==> src/rtl/miyajiro_uart_pkg.sv <==
// Shared definitions for the MIYAJIRO UART transmit path: FSM state
// encoding, frame geometry and a small shift helper.
package miyajiro_uart_pkg;

  // Transmit FSM states; the encoding is fixed so other tooling in the
  // codebase can decode the state from a debug tap.
  typedef enum logic [1:0] {
    IDLE  = 2'd0,
    START = 2'd1,
    DATA  = 2'd2,
    STOP  = 2'd3
  } tx_state_t;

  // Frame geometry: 8 data bits, no parity, one stop bit.
  localparam int UART_DATA_W    = 8;
  localparam int UART_STOP_BITS = 1;

  // Index of the last data bit and last stop bit, for the bit counter.
  localparam logic [2:0] LAST_DATA_BIT = 3'(UART_DATA_W - 1);
  localparam logic [2:0] LAST_STOP_BIT = 3'(UART_STOP_BITS - 1);

  // Advance the LSB-first shift register by one bit.
  function automatic logic [UART_DATA_W-1:0] shift_lsb_first(
    input logic [UART_DATA_W-1:0] value
  );
    return {1'b0, value[UART_DATA_W-1:1]};
  endfunction

endpackage

==> src/rtl/miyajiro_sync_fifo.sv <==
// Byte-wide synchronous FIFO for the UART transmit queue.
// Depth is 2**AW. Pointers are AW bits and wrap naturally; the occupancy
// counter is one bit wider so it can tell "full" apart from "empty".
// Reset is asynchronous and active-high on the port named reset_n.
// Push while full and pop while empty are ignored here, so the caller
// may present either strobe unconditionally.
module miyajiro_sync_fifo
  import miyajiro_uart_pkg::*;
#(
  parameter int AW = 4
) (
  input  logic                   clk,
  input  logic                   reset_n,
  input  logic                   push,
  input  logic                   pop,
  input  logic [UART_DATA_W-1:0] din,
  output logic [UART_DATA_W-1:0] dout,
  output logic [AW:0]            count,
  output logic                   full,
  output logic                   empty
);

  localparam int DEPTH = 1 << AW;
  localparam logic [AW:0] DEPTH_CNT = (AW + 1)'(DEPTH);

  logic [UART_DATA_W-1:0] mem [DEPTH];
  logic [AW-1:0]          wptr_reg;
  logic [AW-1:0]          rptr_reg;
  logic [AW:0]            count_reg;
  logic                   push_ok;
  logic                   pop_ok;

  // Full/empty come straight from the current occupancy, so a push in the
  // same cycle as a pop from a full queue is still refused.
  assign full    = (count_reg == DEPTH_CNT);
  assign empty   = (count_reg == '0);
  assign push_ok = push & ~full;
  assign pop_ok  = pop & ~empty;
  assign count   = count_reg;

  // The head byte is visible without latency so the transmitter can load
  // it into its shift register on the very edge it pops.
  assign dout = mem[rptr_reg];

  // Storage write; contents need no reset because the pointers define
  // which entries are live.
  always_ff @(posedge clk) begin
    if (push_ok) begin
      mem[wptr_reg] <= din;
    end
  end

  // Pointer and occupancy bookkeeping.
  always_ff @(posedge clk or posedge reset_n) begin
    if (reset_n) begin
      wptr_reg  <= '0;
      rptr_reg  <= '0;
      count_reg <= '0;
    end else begin
      if (push_ok) begin
        wptr_reg <= wptr_reg + 1'b1;
      end
      if (pop_ok) begin
        rptr_reg <= rptr_reg + 1'b1;
      end
      case ({push_ok, pop_ok})
        2'b10:   count_reg <= count_reg + 1'b1;
        2'b01:   count_reg <= count_reg - 1'b1;
        default: count_reg <= count_reg;
      endcase
    end
  end

endmodule

==> src/rtl/miyajiro_uart_tx.sv <==
// Memory-mapped UART transmitter for MIYAJIRO_CPU.
// CPU stores land in a small FIFO; an FSM drains it as 8N1 frames on txd.
// A new frame begins one cycle after a byte is accepted into an empty
// queue, and queued bytes follow with no idle gap between frames.
// Reset is asynchronous and active-high on the port named reset_n; it
// forces txd high at once and discards both the frame and the queue.
module miyajiro_uart_tx
  import miyajiro_uart_pkg::*;
#(
  parameter int CLK_PER_BIT = 868,
  parameter int FIFO_AW     = 4
) (
  input  logic                   clk,
  input  logic                   reset_n,
  input  logic                   wr_en,
  input  logic [UART_DATA_W-1:0] wr_data,
  output logic                   full,
  output logic [FIFO_AW:0]       fifo_count,
  output logic                   busy,
  output logic                   overflow,
  output logic                   txd
);

  // CLK_PER_BIT >= 2, so the counter is always at least one bit wide.
  localparam int CNT_W = $clog2(CLK_PER_BIT);
  localparam logic [CNT_W-1:0] BAUD_LAST = CNT_W'(CLK_PER_BIT - 1);

  tx_state_t              state_reg;
  logic [CNT_W-1:0]       baud_cnt_reg;
  logic [2:0]             bit_idx_reg;
  logic [UART_DATA_W-1:0] shift_reg;
  logic                   txd_reg;
  logic                   overflow_reg;

  logic [UART_DATA_W-1:0] fifo_dout;
  logic [FIFO_AW:0]       fifo_cnt;
  logic                   fifo_full;
  logic                   fifo_empty;
  logic                   fifo_pop;
  logic                   bit_end;
  logic                   stop_done;

  // Byte queue between the CPU store path and the serialiser.
  miyajiro_sync_fifo #(
    .AW (FIFO_AW)
  ) u_fifo (
    .clk     (clk),
    .reset_n (reset_n),
    .push    (wr_en),
    .pop     (fifo_pop),
    .din     (wr_data),
    .dout    (fifo_dout),
    .count   (fifo_cnt),
    .full    (fifo_full),
    .empty   (fifo_empty)
  );

  // A bit period ends on the last count of the baud counter; the frame
  // ends when the last stop bit's period ends.
  assign bit_end   = (baud_cnt_reg == BAUD_LAST);
  assign stop_done = (state_reg == STOP) && bit_end &&
                     (bit_idx_reg == LAST_STOP_BIT);

  // Pop whenever the FSM is ready for a new byte and one is waiting: from
  // IDLE, or at the end of a stop bit so the next start bit is contiguous.
  assign fifo_pop = ~fifo_empty && ((state_reg == IDLE) || stop_done);

  assign full       = fifo_full;
  assign fifo_count = fifo_cnt;
  assign busy       = (state_reg != IDLE) || ~fifo_empty;
  assign overflow   = overflow_reg;
  assign txd        = txd_reg;

  // Frame sequencer: baud timing, bit counting, shifting and the
  // registered line level all advance together.
  always_ff @(posedge clk or posedge reset_n) begin
    if (reset_n) begin
      state_reg    <= IDLE;
      baud_cnt_reg <= '0;
      bit_idx_reg  <= '0;
      shift_reg    <= '0;
      txd_reg      <= 1'b1;
    end else begin
      case (state_reg)
        IDLE: begin
          txd_reg      <= 1'b1;
          baud_cnt_reg <= '0;
          bit_idx_reg  <= '0;
          if (!fifo_empty) begin
            shift_reg <= fifo_dout;
            txd_reg   <= 1'b0;
            state_reg <= START;
          end
        end

        START: begin
          if (bit_end) begin
            baud_cnt_reg <= '0;
            bit_idx_reg  <= '0;
            txd_reg      <= shift_reg[0];
            state_reg    <= DATA;
          end else begin
            baud_cnt_reg <= baud_cnt_reg + 1'b1;
          end
        end

        DATA: begin
          if (bit_end) begin
            baud_cnt_reg <= '0;
            if (bit_idx_reg == LAST_DATA_BIT) begin
              bit_idx_reg <= '0;
              txd_reg     <= 1'b1;
              state_reg   <= STOP;
            end else begin
              // Next bit on the line is what will be at shift[0] after
              // this shift, i.e. the current shift[1].
              shift_reg   <= shift_lsb_first(shift_reg);
              txd_reg     <= shift_reg[1];
              bit_idx_reg <= bit_idx_reg + 1'b1;
            end
          end else begin
            baud_cnt_reg <= baud_cnt_reg + 1'b1;
          end
        end

        STOP: begin
          if (bit_end) begin
            baud_cnt_reg <= '0;
            if (bit_idx_reg == LAST_STOP_BIT) begin
              bit_idx_reg <= '0;
              if (!fifo_empty) begin
                shift_reg <= fifo_dout;
                txd_reg   <= 1'b0;
                state_reg <= START;
              end else begin
                txd_reg   <= 1'b1;
                state_reg <= IDLE;
              end
            end else begin
              bit_idx_reg <= bit_idx_reg + 1'b1;
            end
          end else begin
            baud_cnt_reg <= baud_cnt_reg + 1'b1;
          end
        end

        default: begin
          state_reg <= IDLE;
          txd_reg   <= 1'b1;
        end
      endcase
    end
  end

  // Sticky overflow: any store attempted against a full queue is recorded
  // until the next reset.
  always_ff @(posedge clk or posedge reset_n) begin
    if (reset_n) begin
      overflow_reg <= 1'b0;
    end else if (wr_en && fifo_full) begin
      overflow_reg <= 1'b1;
    end
  end

endmodule

==> config.mk <==
export PLATFORM = ihp-sg13g2
export DESIGN_NAME = miyajiro_uart_tx
export DESIGN_NICKNAME = d
export VERILOG_FILES = /design/src/rtl/miyajiro_uart_pkg.sv /design/src/rtl/miyajiro_sync_fifo.sv /design/src/rtl/miyajiro_uart_tx.sv
export SDC_FILE = /design/constraint.sdc
export NUM_CORES = 1
export LEC_CHECK = 0
export BUFFER_PORTS_ARGS = -buffer_cell sg13g2_buf_2
export CORE_AREA = 25 25 197 242
export CTS_CLUSTER_DIAMETER = 100
export DETAILED_ROUTE_END_ITERATION = 6
export DIE_AREA = 0 0 222 267
export MAX_ROUTING_LAYER = Metal4
export PLACE_DENSITY_LB_ADDON = 0.12
export SLEW_MARGIN = 30
export SYNTH_ARGS = -nofsm -noshare
export SYNTH_HDL_FRONTEND = slang
export SYNTH_SLANG_ARGS = --single-unit
==> constraint.sdc <==
create_clock -name clk -period 3.1 [get_ports clk]
set_input_delay 0.31 -clock clk [delete_from_list [all_inputs] [get_ports clk]]
set_output_delay 0.31 -clock clk [all_outputs]
set_load 0.05 [all_outputs]
==> ihp-sg13g2_excerpts/config.mk <==
# From ihp-sg13g2/config.mk (excerpt)
# A value set with ?= is a default, which the design's own settings replace.
export DONT_USE_CELLS += \
sg13g2_lgcp_1 \
sg13g2_sighold \
sg13g2_slgcp_1 \
sg13g2_dfrbp_2
export IO_PLACER_V ?= Metal2
export IO_PLACER_H ?= Metal3
export CORE_MARGIN ?= 17.5
export PLACE_DENSITY ?= 0.65
export MIN_ROUTING_LAYER    ?= Metal2
export MAX_ROUTING_LAYER    ?= Metal5
==> ihp-sg13g2_excerpts/tech.lef <==
# From ihp-sg13g2/lef/sg13g2_tech.lef (excerpt)
LAYER Metal1
  TYPE ROUTING ;
  DIRECTION HORIZONTAL ;
  PITCH 0.42 ;
  WIDTH 0.16 ;
END Metal1
LAYER Metal2
  TYPE ROUTING ;
  DIRECTION VERTICAL ;
  PITCH 0.48 ;
  WIDTH 0.20 ;
END Metal2
LAYER Metal3
  TYPE ROUTING ;
  DIRECTION HORIZONTAL ;
  PITCH 0.42 ;
  WIDTH 0.20 ;
END Metal3
LAYER Metal4
  TYPE ROUTING ;
  DIRECTION VERTICAL ;
  PITCH 0.48 ;
  WIDTH 0.20 ;
END Metal4
LAYER Metal5
  TYPE ROUTING ;
  DIRECTION HORIZONTAL ;
  PITCH 0.42 ;
  WIDTH 0.20 ;
END Metal5
# From ihp-sg13g2/lef/sg13g2_stdcell.lef (excerpt)
SITE CoreSite
  CLASS CORE ;
  SIZE 0.48 BY 3.78 ;
END CoreSite
==> ihp-sg13g2_excerpts/setRC.tcl <==
# From ihp-sg13g2/setRC.tcl (excerpt)
# kohm/um and pF/um, for estimates until the routed wires are extracted.
set_layer_rc -layer Metal2 -resistance 2.53519E-03 -capacitance 1.69121E-04
set_layer_rc -layer Metal3 -resistance 1.54329E-03 -capacitance 1.82832E-04
set_layer_rc -layer Metal4 -resistance 6.31424E-04 -capacitance 1.66454E-04
set_layer_rc -layer Metal5 -resistance 6.84051E-04 -capacitance 8.57431E-05
set_wire_rc -signal -resistance 2.07259E-03 -capacitance 1.73072E-04
set_wire_rc -clock -resistance 2.48603E-03 -capacitance 1.44812E-04
==> ihp-sg13g2_excerpts/cells.lib <==
/* Excerpt of the cell library that the flow read, with its values unchanged. Cells: for some kinds
   of gate, the type with the most total area after synthesis of run 1. It also covers part of the
   worst setup path after layout of run 1. Some of that path's arcs have their delay table, in full.
   Where several tables fit an arc's edges, the slowest sets its delay; tables that set no delay on
   this path are left out. Further tables are examples, with their first few index points only.
   Everything else is left out. */
/* ihp-sg13g2/lib/sg13g2_stdcell_typ_1p20V_25C.lib */
library (sg13g2_stdcell_typ_1p20V_25C) {
  delay_model : table_lookup;
  capacitive_load_unit (1,pf);
  leakage_power_unit : "1pW";
  time_unit : "1ns";
  voltage_unit : "1V";
  input_threshold_pct_fall : 50;
  input_threshold_pct_rise : 50;
  nom_temperature : 25;
  nom_voltage : 1.2;
  output_threshold_pct_fall : 50;
  output_threshold_pct_rise : 50;
  slew_lower_threshold_pct_fall : 20;
  slew_lower_threshold_pct_rise : 20;
  slew_upper_threshold_pct_fall : 80;
  slew_upper_threshold_pct_rise : 80;
  operating_conditions (sg13g2_stdcell_typ_1p20V_25C) {
    process : 1;
    temperature : 25;
    voltage : 1.2;
  }
  power_lut_template (POWER_7x7ds1) {
    variable_1 : input_transition_time;
    variable_2 : total_output_net_capacitance;
  }
  lu_table_template (TIMING_DELAY_7x7ds1) {
    variable_1 : input_net_transition;
    variable_2 : total_output_net_capacitance;
  }
  power_lut_template (passive_POWER_7x1ds1) {
    variable_1 : input_transition_time;
  }
  cell (sg13g2_buf_1) {
    area : 7.2576;
    cell_leakage_power : 110.317;
    pin (X) {
      direction : "output";
      function : "A";
      max_capacitance : 0.3;
      timing () {
        related_pin : "A";
        timing_sense : positive_unate;
        timing_type : combinational;
        cell_rise (TIMING_DELAY_7x7ds1) {
          index_1 ("0.0186, 0.0966, 0.174, 0.3294, 0.6408, 1.263, 2.5074");
          index_2 ("0.001, 0.0234, 0.039, 0.0648, 0.108, 0.18, 0.3");
          values ( \
            "0.0497009, 0.115315, 0.158891, 0.230819, 0.350969, 0.551218, 0.884669", \
            "0.0829743, 0.149228, 0.192875, 0.26469, 0.385024, 0.585176, 0.91895", \
            "0.103788, 0.170779, 0.214343, 0.286279, 0.406452, 0.606907, 0.940268", \
            "0.132908, 0.202704, 0.246186, 0.317797, 0.437829, 0.63809, 0.971759", \
            "0.172056, 0.249008, 0.292117, 0.363637, 0.483223, 0.683356, 1.01661", \
            "0.224761, 0.315172, 0.358203, 0.429152, 0.5489, 0.747993, 1.08054", \
            "0.295565, 0.406667, 0.45348, 0.525325, 0.64542, 0.845755, 1.1786" \
          );
        }
      }
    }
    pin (A) {
      direction : "input";
      capacitance : 0.00226339;
      rise_capacitance : 0.00229273;
      fall_capacitance : 0.00223405;
    }
  }
  cell (sg13g2_dfrbpq_1) {
    area : 48.9888;
    cell_leakage_power : 510.516;
    pin (Q) {
      direction : "output";
      function : "IQ";
      max_capacitance : 0.3;
    }
    pin (CLK) {
      direction : "input";
      capacitance : 0.00276968;
      rise_capacitance : 0.00296935;
      fall_capacitance : 0.00253673;
      internal_power () {
        rise_power (passive_POWER_7x1ds1) {
          index_1 ("0.0186, 0.0966, 0.174");
          values ( \
            "0.0110468, 0.0106605, 0.0106869" \
          );
        }
      }
    }
    pin (D) {
      direction : "input";
      capacitance : 0.00141962;
      rise_capacitance : 0.00140953;
      fall_capacitance : 0.00142972;
    }
    pin (RESET_B) {
      direction : "input";
      capacitance : 0.00508666;
      rise_capacitance : 0.00509659;
      fall_capacitance : 0.00507838;
    }
    ff (IQ,IQN) {
      clear : "RESET_B'";
      clocked_on : "CLK";
      next_state : "D";
    }
  }
  cell (sg13g2_mux2_1) {
    area : 18.144;
    cell_leakage_power : 246.339;
    pin (X) {
      direction : "output";
      function : "(!S*A0)+(S*A1)";
      max_capacitance : 0.3;
      timing () {
        related_pin : "S";
        timing_sense : negative_unate;
        timing_type : combinational;
        when : "(A0 * !A1)";
        cell_rise (TIMING_DELAY_7x7ds1) {
          index_1 ("0.0186, 0.0966, 0.174, 0.3294, 0.6408, 1.263, 2.5074");
          index_2 ("0.001, 0.0234, 0.039, 0.0648, 0.108, 0.18, 0.3");
          values ( \
            "0.115562, 0.184804, 0.228487, 0.300162, 0.420002, 0.619189, 0.950864", \
            "0.148863, 0.218209, 0.261906, 0.333675, 0.453421, 0.652689, 0.984593", \
            "0.169573, 0.238893, 0.282511, 0.354227, 0.473924, 0.673092, 1.00505", \
            "0.198968, 0.268352, 0.312032, 0.383808, 0.503451, 0.702602, 1.03451", \
            "0.239616, 0.309238, 0.352924, 0.424786, 0.544443, 0.743686, 1.07545", \
            "0.291374, 0.361519, 0.405289, 0.477068, 0.596893, 0.796155, 1.12786", \
            "0.354329, 0.426147, 0.46997, 0.541779, 0.661602, 0.861093, 1.19323" \
          );
        }
      }
      internal_power () {
        related_pin : "S";
        rise_power (POWER_7x7ds1) {
          index_1 ("0.0186, 0.0966, 0.174");
          index_2 ("0.001, 0.0234, 0.039");
          values ( \
            "0.00907677, 0.00945737, 0.00948487", \
            "0.00898543, 0.00934673, 0.00940513", \
            "0.00895423, 0.00924473, 0.00930633" \
          );
        }
      }
    }
    pin (A0) {
      direction : "input";
      capacitance : 0.00278055;
      rise_capacitance : 0.00282301;
      fall_capacitance : 0.00273808;
    }
    pin (A1) {
      direction : "input";
      capacitance : 0.00288461;
      rise_capacitance : 0.0029269;
      fall_capacitance : 0.00284232;
    }
    pin (S) {
      direction : "input";
      capacitance : 0.00505031;
      rise_capacitance : 0.00509659;
      fall_capacitance : 0.00500403;
    }
  }
  cell (sg13g2_o21ai_1) {
    area : 9.072;
    pin (Y) {
      direction : "output";
      function : "!((A1+A2)*B1)";
      max_capacitance : 0.3;
      timing () {
        related_pin : "A2";
        timing_sense : negative_unate;
        timing_type : combinational;
        cell_fall (TIMING_DELAY_7x7ds1) {
          index_1 ("0.0186, 0.0966, 0.174, 0.3294, 0.6408, 1.263, 2.5074");
          index_2 ("0.001, 0.0234, 0.039, 0.0648, 0.108, 0.18, 0.3");
          values ( \
            "0.0393224, 0.133673, 0.19786, 0.304057, 0.481726, 0.777599, 1.27088", \
            "0.0625656, 0.168741, 0.233757, 0.340186, 0.518086, 0.81456, 1.30742", \
            "0.0752713, 0.197652, 0.26575, 0.373535, 0.551716, 0.848064, 1.34173", \
            "0.0903018, 0.244209, 0.320506, 0.435625, 0.617644, 0.914489, 1.40805", \
            "0.105905, 0.314431, 0.408094, 0.540585, 0.739224, 1.04678, 1.54334", \
            "0.119384, 0.412472, 0.536391, 0.703169, 0.938571, 1.28172, 1.80436", \
            "0.127418, 0.532428, 0.707497, 0.935265, 1.23622, 1.65535, 2.25106" \
          );
        }
      }
    }
    pin (A1) {
      direction : "input";
      capacitance : 0.00337155;
      rise_capacitance : 0.00346418;
      fall_capacitance : 0.00327892;
    }
    pin (A2) {
      direction : "input";
      capacitance : 0.0033406;
      rise_capacitance : 0.00352754;
      fall_capacitance : 0.00315366;
    }
    pin (B1) {
      direction : "input";
      capacitance : 0.00320963;
      rise_capacitance : 0.00329962;
      fall_capacitance : 0.00311964;
    }
  }
}
# Cells and area after synthesis of run 1, for the excerpt's cell types
[synth_cell_usage]
columns = ["cell_type", "n", "area_um2"]
rows = [
  ["dfrbpq_1", 166, 8132.1],
  ["mux2_1", 157, 2848.6],
  ["buf_1", 37, 268.5],
  ["o21ai_1", 16, 145.2],
  ["types not in the excerpt (29)", 237, 3093.2],
  ["all cells", 613, 14487.6],
]

# Slew, load and delay along the final worst setup path of run 1
# Loads are pin plus wire capacitance. Wire resistance can move a delay away from a plain table lookup.
[layout_path_start]
kind = "flip-flop to flip-flop"
launch_clk_at_ns = 0.3697
[layout_arcs]
columns = ["cell_type", "arc", "edges", "wire_delay_in_ns", "input_transition_ns", "fanout", "load_pF", "arc_delay_ns"]
rows = [
  ["dfrbpq_1", "CLK -> Q", "rise -> rise", 0.0000, 0.0251, 3, 0.0126, 0.1931],
  ["buf_1", "A -> X", "rise -> rise", 0.0001, 0.0600, 7, 0.0293, 0.1495],
  ["or4_1", "C -> X", "rise -> rise", 0.0003, 0.1251, 3, 0.0114, 0.1440],
  ["o21ai_1", "A2 -> Y", "rise -> fall", 0.0001, 0.0581, 5, 0.0339, 0.1946],
  ["nor3_1", "C -> Y", "fall -> rise", 0.0008, 0.2103, 4, 0.0176, 0.2708],
  ["nand2b_1", "B -> Y", "rise -> fall", 0.0002, 0.2673, 8, 0.0789, 0.4710],
  ["mux2_1", "S -> X", "fall -> rise", 0.0025, 0.4610, 1, 0.0069, 0.2345],
]
[layout_path_end]
arrival_time_ns = 2.0314
required_time_ns = 3.3486
setup_slack_ns = 1.3171

==> reports/qor.csv, run 1 <==
stage;metric;value;unit
worst_hold_path;hold path cells;2;
setup_path;Slowest-stage cell, CP;nand2b_1;
routing;1st-iter DRT viols;117;
sta;final setup vio count;0;
synthesis;sequential area share after synthesis;56.1;%
run;Max-Cap Viols;0;
setup_path;Req. time, crit path;3.35;ns
placed_design;HPWL Detailed;17800;um
setup_path;Setup crit start kind;flip-flop;
sta;post-route minimum period;1.78;ns
floorplanning;number of tapcells;0;
finish;share of post-route cells with drive strength above 1;9.27;%
routing;via count;4877;
setup_path;critical-path maximum fanout;8;
worst_hold_path;Worst Hold End;u_fifo.mem[0][2]$_DFFE_PP_;
sta;max_slew headroom;73.8;%
setup_path;Critical R2R Launch;u_fifo.count[2]$_DFFE_PP0P_;
cts;Clock Sinks;166;
cts;clk root buf;buf_8;
setup_path;worst path bufs/invs;1;
synthesis;Yosys reg bits;166;
sta;setup TNS;0;ns
global_routing;vias in the first global route;5352;
synthesis;synthesis warning total;1;
cts;# resized after CTS;0;
sta;slew at the pin closest to its max-slew limit;0.657;ns
cts;# hold bufs at CTS;0;
setup_path;reg2reg end;u_fifo.mem[4][0]$_DFFE_PP_;
routing;DRC viols;0;
global_routing;Metal2 GRT Util;13.8;%
routing;WL/cell;30.5;um
finish;max FFs per register;128;
power;overall power;7.83;mW
global_routing;All-Layer GR Usage;7.75;%
cts;CTS Buf Count;49;
floorplanning;I/O Pins;20;
cts;H-tree levels;5;
global_routing;GR Metal4 Demand/Resource;0;%
synthesis;Cell Area, Synth;14500;um2
floorplanning;Die Y;267;um
routing;DRT antenna net count;0;
sta;Max Clk Rate;561;MHz
sta;Final Cycle Share;57.5;%
setup_path;slowest stage delay, CP;0.47;ns
cts;Worst-path clk slew;0.03;ns
floorplanning;Core ar.;36900;um2
finish;Final Net Count;805;
setup_path;R2R Setup Slk;1.32;ns
setup_path;Crit path max-delay family;simple AND/OR/NAND/NOR gates;
placed_design;I/O Buffers;19;
finish;fin util;45.9;%
cts;Clk Latency, worst-skew pair;0.37;ns
global_routing;GRT Max-Usage Layer;Metal2;
floorplanning;Core Rows;57;
setup_path;worst path cell trace;buf_1 > or4_1 > o21ai_1 > nor3_1 > nand2b_1 > mux2_1;
setup_path;Critical Path End Type;flip-flop;
finish;synthesis-to-layout area growth;16.9;%
finish;number of diodes;0;
floorplanning;die area;59300;um2
placed_design;placed insts;743;
floorplanning;Die X;222;um
routing;final wirelength;24300;um
cts;CTS tree;built;
placed_design;RD Place Congestion;0.588;
global_routing;largest net degree at the start of global routing;17;
sta;max-fanout violation count;1;
finish;final cell count without fillers;798;
cts;Post-CTS Setup Bufs;0;
power;peak supply drop;3910;uV
status;failing checks;max-fanout violations;
floorplanning;Initial Util;39.2;%
synthesis;Cells after Synth;613;
global_routing;number of antenna violations at the first check in global routing;0;
synthesis;mean area per synthesized cell;23.6;um2
worst_hold_path;hold path start;wr_data[2];
sta;Post-Route Skew;0.00445;ns
sta;RSZ-0062 raised after global routing;no;
routing;Pre-antenna DRT Iters;4;
routing;vias per inst;6.11;
worst_hold_path;HP Class;input port to flip-flop;
sta;Final Hold Viols;0;
setup_path;Arr. time, crit path;2.03;ns
power;Static Leakage;1360;nW
global_routing;global-route wire length before repair;37700;um
setup_path;Worst Setup Path Type;flip-flop to flip-flop;
sta;fin. max-slew vios;0;
power;power per cell area;462;nW/um2
setup_path;worst reg-to-reg path cell count;6;
status;status;complete, but fails checks;
synthesis;Cell variety after synth;33;
global_routing;total gr overflow;0;
cts;CTS Buffer Depth;3;
global_routing;Metal3 GRT Util;9.11;%
## cells in the final DEF, fill, tap and decap left out, drive strengths merged, types with 15 or more instances in the layout
cell type	Yosys	final
dfrbpq	166	166
mux2	157	157
tiehi	1	128
buf	61	113
nor2	34	34
mux4	28	28
inv	13	19
nand2	19	19
o21ai	16	16
xnor2	15	15
## worst max-delay path by stage
stage	cells after the start	slack, ns	endpoint	startpoint
global placement	6	1.40	u_fifo.mem[1][3]$_DFFE_PP_	u_fifo.count[2]$_DFFE_PP0P_
floorplan	7	1.68	u_fifo.mem[10][7]$_DFFE_PP_	u_fifo.count[0]$_DFFE_PP0P_
finish	6	1.32	u_fifo.mem[4][0]$_DFFE_PP_	u_fifo.count[2]$_DFFE_PP0P_
detailed placement	6	1.35	u_fifo.mem[1][6]$_DFFE_PP_	u_fifo.count[2]$_DFFE_PP0P_
global route	6	1.15	u_fifo.mem[1][2]$_DFFE_PP_	u_fifo.count[2]$_DFFE_PP0P_
CTS	6	1.33	u_fifo.mem[1][2]$_DFFE_PP_	u_fifo.count[2]$_DFFE_PP0P_
## cells in the mapped netlist
library cell	number	area [um2]
buf_4	1	14.5
nor4_1	1	10.9
or4_1	3	43.5
buf_2	22	200
nand2_1	18	131
and4_1	3	43.5
tiehi	1	7.26
or3_1	1	12.7
nor4_2	2	43.5
nand4_1	6	65.3
o21ai_1	16	145
nor3_1	6	54.4
inv_1	13	70.8
buf_1	37	269
a22oi_1	9	97.6
or2_2	2	21.8
nor2b_1	10	90.7
nor2_1	34	247
nand2b_1	13	118
a21o_1	3	38.1
nand2_2	1	10.9
a21oi_1	13	118
and2_1	9	81.6
dfrbpq_1	166	8130
xnor2_1	15	218
nand3_1	8	72.6
mux4_1	28	1070
mux2_1	157	2850
a221oi_1	4	58.1
a21oi_2	1	14.5
or2_1	2	18.1
xor2_1	7	102
buf_8	1	23.6
## per-layer routing
layer / wire length (um) / part of all wire [%]
Metal5: 0 / 0
Metal3: 10900 / 45
Metal4: 61 / 0.25
Metal2: 13400 / 55
## cells by family (layout without fill, tap and decap cells)
logic type / Yosys count / in the layout / synth area share (%)
multiplexers: 185 / 185 / 27.0
buffers and inverters: 74 / 132 / 3.98
AO/OA/AOI/OAI: 46 / 46 / 3.25
other: 1 / 128 / 0.0501
AND/OR/NAND/NOR: 119 / 119 / 7.35
flip-flops: 166 / 166 / 56.1
XOR/XNOR: 22 / 22 / 2.20
## metrics by stage
stage | area [um2] | hold WS [ns] | setup slack [ns]
final | 16900 | 0.142 | 1.32
after global routing | 16900 | 0.126 | 1.15
after CTS | 16900 | 0.126 | 1.33
after detailed placement | 15400 | 0.275 | 1.35
after global placement | 15400 | 0.276 | 1.40
after floorplan | 15400 | 0.275 | 1.68
## cell type report
cell class | instances | area (um2)
Inverter | 13 | 70.8
Clock buffer | 49 | 1500
Sequential cell | 166 | 8130
Tie cell | 128 | 929
Fill cell | 2077 | 20000
Multi-Input combinational cell | 372 | 5770
Timing Repair Buffer | 64 | 499
Clock inverter | 6 | 32.7
## power by group
part / total, mW / internal (mW) / switching [mW]
combinational: 1.23 / 0.771 / 0.457
clock: 2.23 / 1.54 / 0.693
sequential: 4.37 / 4.06 / 0.311
total: 7.83 / 6.37 / 1.46
## worst register-to-register path: cells and delay by family, from the launching register on
family / cells / stage delay [ns]
mux: 1 / 0.24
simple gates: 3 / 0.88
buf+inv: 1 / 0.15
flops: 1 / 0.19
compound gates: 1 / 0.19
No activity file was read; power rests on OpenSTA's default activity.
==> run 2, diff against run 1 <==
ABC_AREA = 1   (was not set)
CORE_AREA = 25 25 196 242   (was 25 25 197 242)
DIE_AREA = 0 0 221 267   (was 0 0 222 267)
clock period = 1.81 ns   (was 3.1 ns; I/O delays follow)
==> reports/qor.csv, run 2 <==
stage;metric;value;unit
status;status;complete, but fails checks;
status;failing checks;max-fanout violations;
run;Max-Cap Viols;0;
synthesis;Yosys reg bits;166;
power;overall power;13.5;mW
cts;Worst-path clk slew;0.03;ns
routing;DRC viols;0;
floorplanning;Die Y;267;um
cts;Clk Latency, worst-skew pair;0.37;ns
sta;Final Cycle Share;87.7;%
global_routing;number of antenna violations at the first check in global routing;0;
finish;synthesis-to-layout area growth;20.0;%
synthesis;post-synth top area share;56.4;%
power;power per cell area;781;nW/um2
sta;final worst setup slack;0.223;ns
cts;CTS Buf Count;49;
finish;register area;8130;um2
floorplanning;Initial Util;39.3;%
finish;commonest non-fill, non-tap cell in the layout;dfrbpq_1;
routing;Pre-antenna DRT Iters;4;
power;Static Leakage;1300;nW
routing;Detail Route Metal4 WL;1500;um
setup_path;worst path cell trace;nor2_2 > nand3_1 > nand2_2 > inv_4 > nand3_1 > nor2b_1 > buf_1 > nor2_1 > a21oi_1;
setup_path;Worst Setup Path Type;flip-flop to flip-flop;
sta;Post-Route Skew;0.00428;ns
global_routing;largest net degree at the start of global routing;17;
sta;max-fanout violation count;1;
synthesis;Cells after Synth;904;
cts;Post-CTS Setup Bufs;0;
routing;DRT antenna net count;0;
routing;WL Metal3;12500;um
sta;Final Hold Viols;0;
sta;post-route minimum period;1.59;ns
setup_path;Arr. time, crit path;1.83;ns
synthesis;Cell Area, Synth;14400;um2
placed_design;RD Place Congestion;0.610;
global_routing;total gr overflow;0;
setup_path;slowest stage delay, CP;0.32;ns
finish;number of diodes;0;
routing;Metal2 Routed Length;16500;um
setup_path;worst path bufs/invs;2;
cts;CTS tree;built;
finish;final cell count without fillers;1136;
setup_path;Setup crit start kind;flip-flop;
routing;1st-iter DRT viols;313;
finish;Multi-input gate area;5290;um2
setup_path;Crit path max-delay family;simple AND/OR/NAND/NOR gates;
setup_path;R2R Setup Slk;0.22;ns
finish;Filler Cell Count;2203;
synthesis;synthesis warning total;1;
placed_design;I/O Buffers;19;
worst_hold_path;HP Class;input port to flip-flop;
routing;vias per inst;5.84;
sta;fin. max-slew vios;0;
floorplanning;I/O Pins;20;
routing;via count;6631;
cts;Clock Sinks;166;
sta;RSZ-0062 raised after global routing;no;
sta;final setup vio count;0;
setup_path;critical-path maximum fanout;7;
power;Sw Ratio;22.7;%
global_routing;All-Layer GR Usage;9.68;%
placed_design;placed insts;1074;
cts;CTS Buffer Depth;3;
floorplanning;Core ar.;36700;um2
routing;final wirelength;30500;um
power;peak supply drop;11600;uV
finish;max FFs per register;128;
synthesis;Cell variety after synth;31;
power;power share of the clock group;28.4;%
floorplanning;Core Rows;57;
synthesis;most frequent cell after synthesis;dfrbpq_1;
sta;Max Clk Rate;630;MHz
placed_design;HPWL Detailed;23500;um
setup_path;most used cell, CP;nand3_1;
power;P_sw;3.07;mW
power;Reg power frac;55.5;%
synthesis;prevailing post-synth register cell;dfrbpq_1;
finish;fin util;47.2;%
sta;slew at the pin closest to its max-slew limit;0.369;ns
sta;max_slew headroom;85.3;%
synthesis;area leader, netlist;dfrbpq_1;
power;internal power;10.4;mW
floorplanning;Die X;221;um
cts;H-tree levels;5;
placed_design;Placement Setup Slack;0.217;ns
floorplanning;die area;59000;um2
setup_path;Req. time, crit path;2.05;ns
synthesis;top cells by area, synth;dfrbpq_1, a21oi_1, o21ai_1, nand2_1, nor2_1;
finish;most frequent cells in the layout;dfrbpq_1, a21oi_1, tiehi;
setup_path;Slowest-stage cell, CP;nor2b_1;
synthesis;mean area per synthesized cell;16.0;um2
synthesis;sequential area share after synthesis;56.4;%
setup_path;Critical Path End Type;flip-flop;
power;Comb power frac;16.1;%
global_routing;vias in the first global route;6933;
finish;share of post-route cells with drive strength above 1;10.7;%
finish;Final Net Count;1143;
floorplanning;number of tapcells;0;
routing;WL/cell;26.9;um
global_routing;global-route wire length before repair;46700;um
cts;clk root buf;buf_8;
sta;setup TNS;0;ns
synthesis;Commonest cells post-synth;dfrbpq_1, a21oi_1, o21ai_1, nand2_1, nor2_1;
==> run 2: cell count changes after synthesis, sizes merged, moves of 8 or more <==
cell    before  now
a22oi        9   17
and2         9    0
nor3         6   18
mux4        28    0
nand2       19  127
mux2       157    0
nand2b      13    5
a21oi       14  137
nor2        34  110
inv         13   77
nand3        8   41
o21ai       16  115
==> run 2: cells by family (layout without fill, tap and decap cells) <==
kind of cell           after synthesis  count (layout)  synth area share [%]
AO/OA/AOI/OAI                      276             276                  17.9
other                                1             128                0.0503
XOR/XNOR                            10              10                  1.01
buffers and inverters              137             242                  6.91
flip-flops                         166             166                  56.4
AND/OR/NAND/NOR                    314             314                  17.8
==> run 2: layout make-up <==
class	count	share of cell area (%)
Clock buffer	49	8.69
Clock inverter	6	0.189
Inverter	77	2.59
Multi-Input combinational cell	600	30.6
Sequential cell	166	47.0
Tie cell	128	5.37
Timing Repair Buffer	110	5.64
==> run 2: path summary, 6_finish.rpt <==
kind | startpoint | end | cells after the start
worst max register to register | u_fifo.count[0]$_DFFE_PP0P_ | u_fifo.mem[0][6]$_DFFE_PP_ | 9
max in group asynchronous | reset_n | u_fifo.rptr_reg[0]$_DFFE_PP0P_ | 4
worst min register to register | baud_cnt_reg[0]$_DFF_PP0_ | baud_cnt_reg[0]$_DFF_PP0_ | 1
min in group asynchronous | reset_n | baud_cnt_reg[2]$_DFF_PP0_ | 2
worst min-delay path | wr_data[5] | u_fifo.mem[13][5]$_DFFE_PP_ | 3
worst max-delay path | u_fifo.count[0]$_DFFE_PP0P_ | u_fifo.mem[0][6]$_DFFE_PP_ | 9
==> run 2: through the flow <==
stage,hold slack [ns],instance area [um2]
2_1_floorplan,0.258,15300
3_3_place_gp,0.271,15700
3_5_place_dp,0.276,15700
4_1_cts,0.000187,17300
5_1_grt,0.0156,17300
6_report,0.0314,17300
==> run 2: repair_timing <==
action | 4_1_cts | 5_1_grt
hold buffers | 6 | 1
hold endpoints to repair | 15 | 1
gates resized for setup | 0 | 0
==> run 2: power groups by stage <==
stage / logic, mW / clock network, mW / registers [mW]
after detailed placement: 2.16 / 0 / 7.54
after global placement: 2.13 / 0 / 7.53
after global routing: 2.47 / 4.06 / 7.60
after CTS: 2.19 / 3.89 / 7.50
final: 2.17 / 3.84 / 7.50
after floorplan: 1.50 / 0 / 7.44
==> run 2: layer usage <==
metal	global-route usage (%)	vias up	share of wire (%)
Metal5	-	-	0
Metal4	0.791	0	4.9
Metal3	10.4	103	41
Metal2	17.6	3057	54
Metal1	-	3471	-
==> run 2: worst reg2reg max path: stages (launching register included) <==
cell      delay (ns)
dfrbpq_1        0.26
nor2_2          0.07
nand3_1         0.07
nand2_2         0.12
inv_4           0.05
nand3_1         0.24
nor2b_1         0.32
buf_1           0.20
nor2_1          0.06
a21oi_1         0.07
